$ cat src/rtl/alu_pkg.sv
// Shared op-code constants, FSM state type and op width for the ALU/mul-div block.
package alu_pkg;

    localparam int OP_W = 4;

    typedef enum logic [OP_W-1:0] {
        OP_ADD   = 4'd0,
        OP_SUB   = 4'd1,
        OP_OR    = 4'd2,
        OP_AND   = 4'd3,
        OP_XOR   = 4'd4,
        OP_SLT   = 4'd5,
        OP_SLTU  = 4'd6,
        OP_SLL   = 4'd7,
        OP_SRL   = 4'd8,
        OP_SRA   = 4'd9,
        OP_MUL   = 4'd10,
        OP_MULHU = 4'd11,
        OP_DIV   = 4'd12,
        OP_DIVU  = 4'd13,
        OP_REM   = 4'd14,
        OP_REMU  = 4'd15
    } op_e;

    typedef enum logic [1:0] {
        IDLE = 2'd0,
        BUSY = 2'd1,
        DONE = 2'd2
    } state_e;

    // Multiply and divide ops occupy the top of the op-code space.
    function automatic logic is_iterative(input logic [OP_W-1:0] op);
        return op >= OP_MUL;
    endfunction

endpackage

$ cat src/rtl/alu_muldiv_seq.sv
// Iterative multiply / restoring-divide datapath: one step per cycle, XLEN steps.
// The final result is formed from the last step's next-state values so that
// done and result appear together in the cycle of the last iteration.
module alu_muldiv_seq
    import alu_pkg::*;
#(
    parameter int XLEN = 32,
    parameter int SHW  = $clog2(XLEN)
) (
    input  logic            clk,
    input  logic            rst_n,
    input  logic            start,
    input  logic [OP_W-1:0] op,
    input  logic [XLEN-1:0] src_a,
    input  logic [XLEN-1:0] src_b,
    output logic            done,
    output logic [XLEN-1:0] result
);

    logic [XLEN-1:0] hi_reg, lo_reg, opd_reg, src_a_reg;
    logic [SHW-1:0]  count_reg;
    logic            running_reg, mul_reg, high_reg, rem_reg;
    logic            neg_q_reg, neg_r_reg, div_zero_reg;

    logic            signed_div, a_neg, b_neg, is_mul;
    logic [XLEN-1:0] a_mag, b_mag;
    logic [XLEN:0]   sum, shifted, diff;
    logic [XLEN-1:0] hi_next, lo_next, quo, rem;

    // Start decode: signed divides work on magnitudes, signs are restored at the end.
    always_comb begin
        is_mul     = (op == OP_MUL) || (op == OP_MULHU);
        signed_div = (op == OP_DIV) || (op == OP_REM);
        a_neg      = signed_div && src_a[XLEN-1];
        b_neg      = signed_div && src_b[XLEN-1];
        a_mag      = a_neg ? -src_a : src_a;
        b_mag      = b_neg ? -src_b : src_b;
    end

    // One shift-add (multiply) or shift-subtract (divide) step.
    always_comb begin
        sum     = {1'b0, hi_reg} + (lo_reg[0] ? {1'b0, opd_reg} : '0);
        shifted = {hi_reg, lo_reg[XLEN-1]};
        diff    = shifted - {1'b0, opd_reg};
        if (mul_reg) begin
            hi_next = sum[XLEN:1];
            lo_next = {sum[0], lo_reg[XLEN-1:1]};
        end else if (!diff[XLEN]) begin
            hi_next = diff[XLEN-1:0];
            lo_next = {lo_reg[XLEN-2:0], 1'b1};
        end else begin
            hi_next = shifted[XLEN-1:0];
            lo_next = {lo_reg[XLEN-2:0], 1'b0};
        end
    end

    // Result selection with sign fix-up and the divide-by-zero override.
    always_comb begin
        quo = neg_q_reg ? -lo_next : lo_next;
        rem = neg_r_reg ? -hi_next : hi_next;
        if (div_zero_reg) begin
            quo = '1;
            rem = src_a_reg;
        end
        if (mul_reg) begin
            result = high_reg ? hi_next : lo_next;
        end else begin
            result = rem_reg ? rem : quo;
        end
    end

    assign done = running_reg && (count_reg == '1);

    // Operand load on start, then one iteration per cycle until the counter wraps.
    always_ff @(posedge clk or negedge rst_n) begin
        if (!rst_n) begin
            hi_reg       <= '0;
            lo_reg       <= '0;
            opd_reg      <= '0;
            src_a_reg    <= '0;
            count_reg    <= '0;
            running_reg  <= 1'b0;
            mul_reg      <= 1'b0;
            high_reg     <= 1'b0;
            rem_reg      <= 1'b0;
            neg_q_reg    <= 1'b0;
            neg_r_reg    <= 1'b0;
            div_zero_reg <= 1'b0;
        end else if (start) begin
            hi_reg       <= '0;
            lo_reg       <= is_mul ? src_b : a_mag;
            opd_reg      <= is_mul ? src_a : b_mag;
            src_a_reg    <= src_a;
            count_reg    <= '0;
            running_reg  <= 1'b1;
            mul_reg      <= is_mul;
            high_reg     <= (op == OP_MULHU);
            rem_reg      <= (op == OP_REM) || (op == OP_REMU);
            neg_q_reg    <= a_neg ^ b_neg;
            neg_r_reg    <= a_neg;
            div_zero_reg <= (src_b == '0);
        end else if (running_reg) begin
            hi_reg <= hi_next;
            lo_reg <= lo_next;
            if (done) begin
                running_reg <= 1'b0;
                count_reg   <= '0;
            end else begin
                count_reg <= count_reg + SHW'(1);
            end
        end
    end

endmodule

$ cat src/rtl/alu_muldiv.sv
// ALU with single-cycle logic/arith/shift ops and iterative multiply/divide,
// behind a valid/ready request and a held result until consumed.
module alu_muldiv
    import alu_pkg::*;
#(
    parameter int XLEN = 32,
    parameter int SHW  = $clog2(XLEN)
) (
    input  logic            clk,
    input  logic            rst_n,
    input  logic            in_valid,
    output logic            in_ready,
    input  logic [OP_W-1:0] op,
    input  logic [XLEN-1:0] src_a,
    input  logic [XLEN-1:0] src_b,
    output logic            out_valid,
    input  logic            out_ready,
    output logic [XLEN-1:0] result,
    output logic            zero
);

    state_e          state_reg, state_next;
    logic            accept, iterative, seq_done;
    logic [XLEN-1:0] alu_res, seq_result, result_reg;
    logic            zero_reg;
    logic [SHW-1:0]  shamt;

    assign in_ready  = (state_reg == IDLE);
    assign out_valid = (state_reg == DONE);
    assign accept    = in_valid && in_ready;
    assign iterative = is_iterative(op);
    assign shamt     = src_b[SHW-1:0];
    assign result    = result_reg;
    assign zero      = zero_reg;

    alu_muldiv_seq #(
        .XLEN (XLEN),
        .SHW  (SHW)
    ) u_seq (
        .clk    (clk),
        .rst_n  (rst_n),
        .start  (accept && iterative),
        .op     (op),
        .src_a  (src_a),
        .src_b  (src_b),
        .done   (seq_done),
        .result (seq_result)
    );

    // Single-cycle operations evaluated on the live request operands.
    always_comb begin
        alu_res = '0;
        case (op)
            OP_ADD:  alu_res = src_a + src_b;
            OP_SUB:  alu_res = src_a + ~src_b + {{(XLEN-1){1'b0}}, 1'b1};
            OP_OR:   alu_res = src_a | src_b;
            OP_AND:  alu_res = src_a & src_b;
            OP_XOR:  alu_res = src_a ^ src_b;
            OP_SLT:  alu_res = {{(XLEN-1){1'b0}}, ($signed(src_a) < $signed(src_b))};
            OP_SLTU: alu_res = {{(XLEN-1){1'b0}}, (src_a < src_b)};
            OP_SLL:  alu_res = src_a << shamt;
            OP_SRL:  alu_res = src_a >> shamt;
            OP_SRA:  alu_res = $signed(src_a) >>> shamt;
            default: alu_res = '0;
        endcase
    end

    // FSM state register.
    always_ff @(posedge clk or negedge rst_n) begin
        if (!rst_n) begin
            state_reg <= IDLE;
        end else begin
            state_reg <= state_next;
        end
    end

    // Next-state logic: accept in IDLE, iterate in BUSY, hold in DONE until consumed.
    always_comb begin
        state_next = state_reg;
        case (state_reg)
            IDLE: if (accept) state_next = iterative ? BUSY : DONE;
            BUSY: if (seq_done) state_next = DONE;
            DONE: if (out_ready) state_next = IDLE;
            default: state_next = IDLE;
        endcase
    end

    // Result and zero flag capture; both stay frozen while DONE waits for the consumer.
    always_ff @(posedge clk or negedge rst_n) begin
        if (!rst_n) begin
            result_reg <= '0;
            zero_reg   <= 1'b1;
        end else if (accept && !iterative) begin
            result_reg <= alu_res;
            zero_reg   <= (alu_res == '0);
        end else if ((state_reg == BUSY) && seq_done) begin
            result_reg <= seq_result;
            zero_reg   <= (seq_result == '0);
        end
    end

endmodule

$ cat config.mk
export PLATFORM = asap7
export DESIGN_NAME = alu_muldiv
export DESIGN_NICKNAME = d
export VERILOG_FILES = /design/src/rtl/alu_pkg.sv /design/src/rtl/alu_muldiv_seq.sv /design/src/rtl/alu_muldiv.sv
export SDC_FILE = /design/constraint.sdc
export NUM_CORES = 1
export LEC_CHECK = 0
export BUFFER_PORTS_ARGS = -buffer_cell BUFx4_ASAP7_75t_R
export CAP_MARGIN = 0
export CORE_MARGIN = 3
export CORE_UTILIZATION = 51
export CORNER = BC
export DETAILED_ROUTE_END_ITERATION = 7
export MAX_ROUTING_LAYER = M5
export PLACE_DENSITY_LB_ADDON = 0.25
export REMOVE_ABC_BUFFERS = 1
export SETUP_SLACK_MARGIN = 5.0
export SYNTH_ARGS = -nofsm -noshare
export SYNTH_HDL_FRONTEND = slang
export SYNTH_HIERARCHICAL = 1
export SYNTH_MINIMUM_KEEP_SIZE = 0
export SYNTH_SLANG_ARGS = --single-unit
$ cat constraint.sdc
# times in ps, capacitances in fF
create_clock -name clk -period 740 [get_ports clk]
set_clock_uncertainty 10 [all_clocks]
set_input_delay 74 -clock clk [delete_from_list [all_inputs] [get_ports clk]]
set_output_delay 74 -clock clk [all_outputs]
set_load 5 [all_outputs]
==> flow_summary.toml, run 1 <==
[drt]
drtIter0Drc = 1334
post_drt_wl_per_cell_um = 3.59
num_vias = 43200
dr.pass1.iters = 5
drt-total-wl_um = 16200
vias_per_cell = 9.59
ant_nets = 0
drc = 0

[floorplan]
ios = 107
dieWidth_um = 36.7
floorplan.die_area_um2 = 1350
die_y_um = 36.7
num_rows = 112
core_um2 = 928
initial_core_util = 0.519

[place]
post-dp-hpwl_um = 12400
globalplace.congestion = 0.754
port_buffers = 106

[finish]
fillers = 5207
nets = 4287
layout.area.seq_um2 = 66.3
diodes = 0
syn2layout_area_growth_pct = 2.86
drive_above_1_share = 0.391
mostFrequentLayoutCell = "AO21x1"
final_cell_mix = "463 x AO21x1, 333 x AND2x2, 317 x NAND2x1, 259 x OA211x2, 240 x INVx1"
multi_input_area_um2 = 376

[hold_path]
hold_path_class = "primary input to flop"
min_from = "out_ready"

[cts]
h-tree-depth = 4
cts_setup_buffers = 0
cts_tree = "built"
cts-buffers-inserted = 17
ctsHoldBuffers = 0
cts-resized-gates = 0
cts.sinks = 175
clk_pin_slew_ps = 12
cts_buffer_depth = 2
clk_latency_ps = 69
clockRootBuffer = "BUFx8"

[yosys]
seq_area_frac_synth = 0.138
yosys_warnings = 33
synth_cells = 4195
synth-seq-cells = 175
avgSynthCellArea_um2 = 0.115
synth_area_um2 = 481
synthFlopType = "DFFASRHQNx1"
ys_async_sr_fraction = 1.00
ys_types = 57

[sta]
grt_setup_unrepaired = "no"
hold_slack_ps = 19.5
max_clock_freq_mhz = 1430
fin_crit_ps = 697
drv_slew = 45
setup_viol = 0
max_slew_margin = -0.0936
tightest_slew_ps = 350
fin_crit_sh = 0.942
hold_viol_final = 0
tns_ps = 0

[power_and_ir_drop]
irDropWorstVdd_v = 0.00519
p_leak_nw = 315
cellPowerDensity_nw_per_um2 = 14000

[critical_path]
r2r_start = "u_seq/opd_reg[0]"
worst_setup_path_start_kind = "flop"
required_ps = 782
critPathKind = "flop to flop"
startpoint = "u_seq/opd_reg[0]"
endpoint_kind = "flop"
cp.arrival_ps = 739
worst-path-max-fanout = 22

[run_status]
status = "finished with violations"
violations = "slew limit"

[grt]
grt_start_max_net_pins = 119
grt.total_usage = 0.176
grt_pass1_vias = 35822
grt-ovfl-total = 0
grt_pass1_wl_um = 22800

[job]
cap_violations = 0
worst max-delay path: stages (launching register included):
cell         delay [ps]
DFFASRHQNx1          52
INVx1                23
AND2x2               21
FAx1                 18
MAJx2                27
OA21x2               23
OA21x2               25
AOI211x1             19
BUFx3                25
OAI21x1              44
OA21x2               29
OR3x1                39
NOR3x1               31
AND4x1               43
AND4x2               41
AO31x2               19
XOR2x2               20
AO21x1               15
OA211x2              25
OR4x1                26
OR5x1                34
OR4x1                30
NAND2x1              10
AO32x2               24
cell usage after synthesis, types with 44 or more instances:
master / count / share of area
MAJx2: 88 / 0.024
XOR2x2: 94 / 0.031
OAI21x1: 93 / 0.023
OR4x1: 44 / 0.0093
AND3x1: 209 / 0.038
OR2x2: 121 / 0.022
DFFASRHQNx1: 175 / 0.14
INVx1: 243 / 0.022
OA21x2: 205 / 0.043
XNOR2x2: 213 / 0.071
AND4x1: 63 / 0.013
NOR2x1: 167 / 0.030
AO32x1: 48 / 0.012
AO221x1: 96 / 0.029
NAND2x1: 317 / 0.058
AO21x1: 463 / 0.084
AOI21x1: 97 / 0.024
BUFx2: 323 / 0.049
AND2x2: 333 / 0.061
OR3x1: 173 / 0.031
OA211x2: 259 / 0.063
worst paths after layout:
path                            cells after the start  slack [ps]                   to
worst min-delay path                                3          20         state_reg[1]
max in group asynchronous                           2         519                 zero
worst min register to register                      2          38  u_seq/src_a_reg[15]
worst max-delay path                               23          43                 zero
worst max register to register                     23          43                 zero
min in group asynchronous                           1          28  u_seq/src_a_reg[21]
cell families after synthesis:
logic type,count (synthesis),share of synthesized area
AO/OA/AOI/OAI,1490,0.362
XOR/XNOR,308,0.103
adder cells (fa/ha/maj),93,0.0261
buffers and inverters,607,0.0812
flip-flops,175,0.138
other,2,0.000182
AND/OR/NAND/NOR,1520,0.290
through the flow:
step	cell area (um^2)	total power, mW	worst slack [ps]	instances	util
after global routing	495	7.06	32.6	4504	0.534
after detailed placement	487	6.39	57.6	4472	0.525
after CTS	495	6.82	61.2	4504	0.534
final	495	6.92	42.9	4504	0.534
after floorplan	460	5.60	-367	4006	-
after global placement	487	6.39	63.4	4472	0.525
final cells by class:
class / count / share of cell area
multi-input cells: 3411 / 0.759
flip-flops and latches: 175 / 0.134
repair buffers: 185 / 0.0365
inverters: 245 / 0.0218
well taps: 281 / 0.0166
tie cells: 175 / 0.0155
clock buffers: 18 / 0.0109
clock inverters: 14 / 0.00548
routing by layer:
metal / global-route usage / part of all wire / wire length [um]
M6: - / 0 / 0
M5: 0.0368 / 0.041 / 666
M7: - / 0 / 0
M3: 0.290 / 0.50 / 8170
M2: 0.295 / 0.32 / 5180
M4: 0.0306 / 0.13 / 2160
report_power, final:
group / switching, mW / leakage (nW) / internal [mW]
Combinational: 2.87 / 288 / 2.74
Clock: 0.184 / 6.58 / 0.225
Sequential: 0.257 / 20.5 / 0.636
No activity file was read; power rests on OpenSTA's default activity.
==> run 2, diff against run 1 <==
--- a/config.mk
+++ b/config.mk
@@ -11,12 +11,11 @@
 export CORE_UTILIZATION = 51
 export CORNER = BC
 export DETAILED_ROUTE_END_ITERATION = 7
+export GPL_TIMING_DRIVEN = 0
 export MAX_ROUTING_LAYER = M5
 export PLACE_DENSITY_LB_ADDON = 0.25
 export REMOVE_ABC_BUFFERS = 1
 export SETUP_SLACK_MARGIN = 5.0
 export SYNTH_ARGS = -nofsm -noshare
 export SYNTH_HDL_FRONTEND = slang
-export SYNTH_HIERARCHICAL = 1
-export SYNTH_MINIMUM_KEEP_SIZE = 0
 export SYNTH_SLANG_ARGS = --single-unit
==> flow_summary.toml, run 2 <==
[cts]
cts.sinks = 175
clockRootBuffer = "BUFx8"
cts-resized-gates = 0
clk_pin_slew_ps = 12
cts_tree = "built"
ctsHoldBuffers = 0
clk_latency_ps = 68
h-tree-depth = 4
cts_setup_buffers = 0
cts-buffers-inserted = 17
cts_buffer_depth = 2

[critical_path]
critical_path.max_stage_delay_ps = 122
worst-path-max-fanout = 79
ff2ff_setup_slack_ps = 44
critPathKind = "primary input to flop"
cp_cell_sequence = "BUFx4 > INVx1 > OA211x2 > AO21x1 > AND3x1 > AO21x1 > AO22x1 > NOR2x1 > AO21x1 > AND4x1 > AND5x1 > AND5x1 > AND5x1 > AND4x1 > AND5x1 > AND5x1 > AO33x2 > AO31x2"
startpoint = "src_b[1]"
worst_setup_path_start_kind = "primary input"
endpoint_kind = "flop"
cp_slowest_cell = "INVx1"
critPathBufInv = 2
r2r_start = "u_seq.opd_reg[27]"
critPathTopFamily = "simple AND/OR/NAND/NOR gates"
critical_path.most_common_cell = "AND5x1"
cp.arrival_ps = 743
required_ps = 779

[floorplan]
die_y_um = 36.3
ios = 107
num_rows = 111
floorplan.die_area_um2 = 1320
initial_core_util = 0.516
core_um2 = 906
dieWidth_um = 36.3

[yosys]
yosys-top-cells-area = "DFFASRHQNx1 14%, AO21x1 9.0%, XNOR2x2 8.7%"
synth_area_um2 = 468
seq_area_frac_synth = 0.142
yosys_warnings = 1
yosysMostFrequentCell = "AO21x1"
ys_async_sr_fraction = 1.00
avgSynthCellArea_um2 = 0.114
synthFlopType = "DFFASRHQNx1"
ys_types = 54
synth_top_cell_by_area = "DFFASRHQNx1"
synth-seq-cells = 175
synth_top_area_frac = 0.142
synth_cells = 4097
yosys-top-cells-count = "483 x AO21x1, 350 x BUFx2, 299 x AND2x2"

[finish]
post-route-util = 0.532
syn2layout_area_growth_pct = 2.93
nets = 4127
drive_above_1_share = 0.387
fillers = 5156
diodes = 0
fin_area_um2 = 482
mostFrequentLayoutCell = "AO21x1"
final_cell_mix = "483 x AO21x1, 298 x AND2x2, 253 x XNOR2x2, 246 x OA21x2, 245 x NAND2x1"

[sta]
tns_ps = 0
max_clock_freq_mhz = 1420
setup_viol = 0
fin_crit_ps = 704
drv_slew = 5
max_slew_margin = -0.00210
fin_crit_sh = 0.951
hold_viol_final = 0
hold_slack_ps = 19.9
grt_setup_unrepaired = "no"
tightest_slew_ps = 321

[hold_path]
hold_path_class = "primary input to asynchronous set/reset pin"

[power_and_ir_drop]
p_total_mw = 7.11
irDropWorstVdd_v = 0.00531
cellPowerDensity_nw_per_um2 = 14800
p_leak_nw = 313

[place]
globalplace.congestion = 0.700
post-dp-hpwl_um = 11200
port_buffers = 106
dpl_cell_area_um2 = 474

[job]
cap_violations = 0

[drt]
num_vias = 40661
post_drt_wl_per_cell_um = 3.27
dr.pass1.iters = 5
drt-total-wl_um = 14200
vias_per_cell = 9.37
ant_nets = 0
drtIter0Drc = 1142
drc = 0

[grt]
grt_start_max_net_pins = 139
grt_pass1_wl_um = 20500
grt_pass1_vias = 33892
grt-ovfl-total = 0
grt.total_usage = 0.160

[run_status]
status = "finished with violations"
violations = "slew limit"
-- run 2: cell types whose count changed in the layout (fill, tap and decap cells not counted), moves of 32 or more --
cell and change:
OA21x2 +41, OA211x2 -47, AND2x2 -35, XOR2x2 -48
AO221x1 -42, OAI21x1 +44, NOR2x1 -32, XNOR2x2 +40
NAND2x1 -72, BUFx3 -73
-- run 2: metal layers --
metal | global-route usage | routed length, um
M7 | - | 0
M2 | 0.280 | 4780
M3 | 0.261 | 7170
M4 | 0.0244 | 1780
M6 | - | 0
M5 | 0.0274 | 449
-- run 2: worst paths after layout --
kind	endpoint	cells after the start
max	zero	18
min	u_seq.hi_reg[29]	2
max reg2reg	zero	17
min reg2reg	u_seq.src_a_reg[19]	1
max in group asynchronous	u_seq.src_a_reg[1]	3
min in group clk	u_seq.lo_reg[19]	3
-- run 2: power breakdown --
group          internal, mW  switching [mW]  total [mW]  leakage (nW)
Combinational          2.83            2.80        5.63           285
Sequential            0.630           0.430        1.06          20.2
Clock                 0.242           0.177       0.418          6.83
Total                  3.71            3.40        7.11           313
-- run 2: final cells by class --
class                   count  area, um^2  area share
flip-flops and latches    175        66.3       0.138
clock buffers              21        5.92      0.0123
clock inverters            11        1.79     0.00372
inverters                 239        10.5      0.0219
multi-input cells        3306         363       0.753
repair buffers            136        18.5      0.0383
tie cells                 175        7.65      0.0159
well taps                 278        8.11      0.0168
-- run 2: cells by family after synthesis --
group / synth area share
adders and majority gates: 0.0260
and+or+nand+nor: 0.288
buffers and inverters: 0.0830
AOI/OAI and AO/OA: 0.358
xor gates and xnor gates: 0.104
DFF: 0.142
other: 0.0000935
-- run 2: metrics by stage --
| stage | setup WS (ps) | std cells |
|---|---|---|
| after floorplan | -296 | 3895 |
| after global placement | -650 | 4279 |
| after detailed placement | -5.93 | 4309 |
| after CTS | 56.4 | 4341 |
| after global routing | 29.9 | 4341 |
| final | 35.9 | 4341 |
==> run 3, diff against run 2 <==
--- a/config.mk
+++ b/config.mk
@@ -8,12 +8,12 @@
 export BUFFER_PORTS_ARGS = -buffer_cell BUFx4_ASAP7_75t_R
 export CAP_MARGIN = 0
 export CORE_MARGIN = 3
-export CORE_UTILIZATION = 51
+export CORE_UTILIZATION = 58
 export CORNER = BC
 export DETAILED_ROUTE_END_ITERATION = 7
 export GPL_TIMING_DRIVEN = 0
 export MAX_ROUTING_LAYER = M5
-export PLACE_DENSITY_LB_ADDON = 0.25
+export PLACE_DENSITY = 0.83
 export REMOVE_ABC_BUFFERS = 1
 export SETUP_SLACK_MARGIN = 5.0
 export SYNTH_ARGS = -nofsm -noshare
==> flow_summary.toml, run 3 (synthesized netlist as in run 2, its figures left out) <==
[cts]
cts-resized-gates = 0
ctsHoldBuffers = 0
cts_tree = "built"
cts_buffer_depth = 2
cts_setup_buffers = 0
cts.sinks = 175
clk_pin_slew_ps = 13
cts-buffers-inserted = 17
clockRootBuffer = "BUFx8"
h-tree-depth = 4
clk_latency_ps = 65

[critical_path]
critPathBufInv = 1
critical_path.max_stage_delay_ps = 60
cp.arrival_ps = 729
required_ps = 777
worstRegToRegCells = 19
crit_end = "zero"
rr_endpoint = "zero"
critPathTopFamily = "compound AO/OA/AOI/OAI gates"
endpoint_kind = "flop"
cp_slowest_cell = "DFFASRHQNx1"
cp_cell_sequence = "INVx1 > AND2x2 > FAx1 > AO21x1 > AO211x2 > AND3x1 > AOI211x1 > OA21x2 > XNOR2x2 > AOI221x1 > AND4x1 > AND3x1 > AOI211x1 > AOI21x1 > AO32x1 > AND4x1 > AND5x1 > AND5x2 > AO31x2"
startpoint = "u_seq.opd_reg[0]"
worst-path-max-fanout = 32
critPathKind = "flop to flop"
cp.depth = 19
r2r_start = "u_seq.opd_reg[0]"
worst_setup_path_start_kind = "flop"
ff2ff_setup_slack_ps = 48

[place]
post-dp-hpwl_um = 10600
port_buffers = 106
globalplace.congestion = 0.719
dp_slack_ps = 9.05

[floorplan]
num_rows = 104
floorplan.die_area_um2 = 1180
dieWidth_um = 34.4
die_y_um = 34.4
initial_core_util = 0.588
ios = 107
core_um2 = 796

[finish]
nets = 4125
mostFrequentLayoutCell = "AO21x1"
layout.area.seq_um2 = 66.3
drive_above_1_share = 0.387
diodes = 0
fillers = 4202
syn2layout_area_growth_pct = 3.20
final_cell_mix = "483 x AO21x1, 298 x AND2x2, 253 x XNOR2x2, 246 x OA21x2, 245 x NAND2x1"
multi_input_area_um2 = 363

[drt]
wl_m4_um = 2260
wl_m2_um = 4030
wl_m3_um = 6750
post_drt_wl_per_cell_um = 3.14
drtIter0Drc = 1326
dr.pass1.iters = 6
num_vias = 40564
drc = 0
vias_per_cell = 9.39
drt-total-wl_um = 13600
ant_nets = 0

[job]
cap_violations = 0

[sta]
drv_slew = 0
grt_setup_unrepaired = "no"
max_slew_margin = 0.0166
hold_slack_ps = 19.8
tns_ps = 0
max_clock_freq_mhz = 1440
fin_crit_sh = 0.935
setup_viol = 0
tightest_slew_ps = 315
fin_crit_ps = 692
hold_viol_final = 0
setup_slack_ps = 47.7

[run_status]
status = "completed"

[grt]
grt_pass1_wl_um = 19900
grt_pass1_vias = 34619
grt-ovfl-total = 0
grt.total_usage = 0.169
grt_start_max_net_pins = 139

[power_and_ir_drop]
cellPowerDensity_nw_per_um2 = 14700
p_leak_nw = 312
p_total_mw = 7.11
irDropWorstVdd_v = 0.00659

[hold_path]
hold_path_class = "primary input to asynchronous set/reset pin"
-- run 3: worst min path at each step --
stage	slack, ps	start	end
after floorplan	26	u_seq.src_a_reg[16]	u_seq.src_a_reg[16]
after global placement	28	u_seq.src_a_reg[10]	u_seq.src_a_reg[10]
after detailed placement	28	u_seq.src_a_reg[16]	u_seq.src_a_reg[16]
after CTS	23	rst_n	u_seq.hi_reg[29]
after global routing	22	rst_n	u_seq.hi_reg[29]
final	20	rst_n	u_seq.hi_reg[29]
-- run 3: final cells by class --
cell class                 instances  share of cell area
clock buffer                      17              0.0110
clock inverter                    15             0.00930
tie                              175              0.0158
tap                              261              0.0158
timing repair buffer             134              0.0375
inverter                         239              0.0218
multi-input combinational       3306               0.751
sequential                       175               0.137
-- run 3: per-layer routing --
metal | vias to the layer above | global-route usage | share of wire
M7 | - | - | 0
M6 | 0 | - | 0
M5 | 0 | 0.0364 | 0.041
M4 | 277 | 0.0370 | 0.17
M3 | 3877 | 0.271 | 0.50
M2 | 21903 | 0.285 | 0.30
M1 | 14507 | - | -
-- run 3: through the flow --
| step | instance area [um^2] | instances | utilization |
|---|---|---|---|
| 3_5_place_dp | 473 | 4290 | 0.594 |
| 6_report | 483 | 4322 | 0.607 |
| 4_1_cts | 483 | 4322 | 0.607 |
| 5_1_grt | 483 | 4322 | 0.607 |
| 3_3_place_gp | 466 | 4262 | 0.585 |
| 2_1_floorplan | 447 | 3895 | - |
-- run 3: power by group --
group,internal [mW],switching [mW],leakage (nW),total [mW]
combinational,2.83,2.79,285,5.62
sequential,0.630,0.434,20.2,1.06
clock,0.229,0.198,7.10,0.427
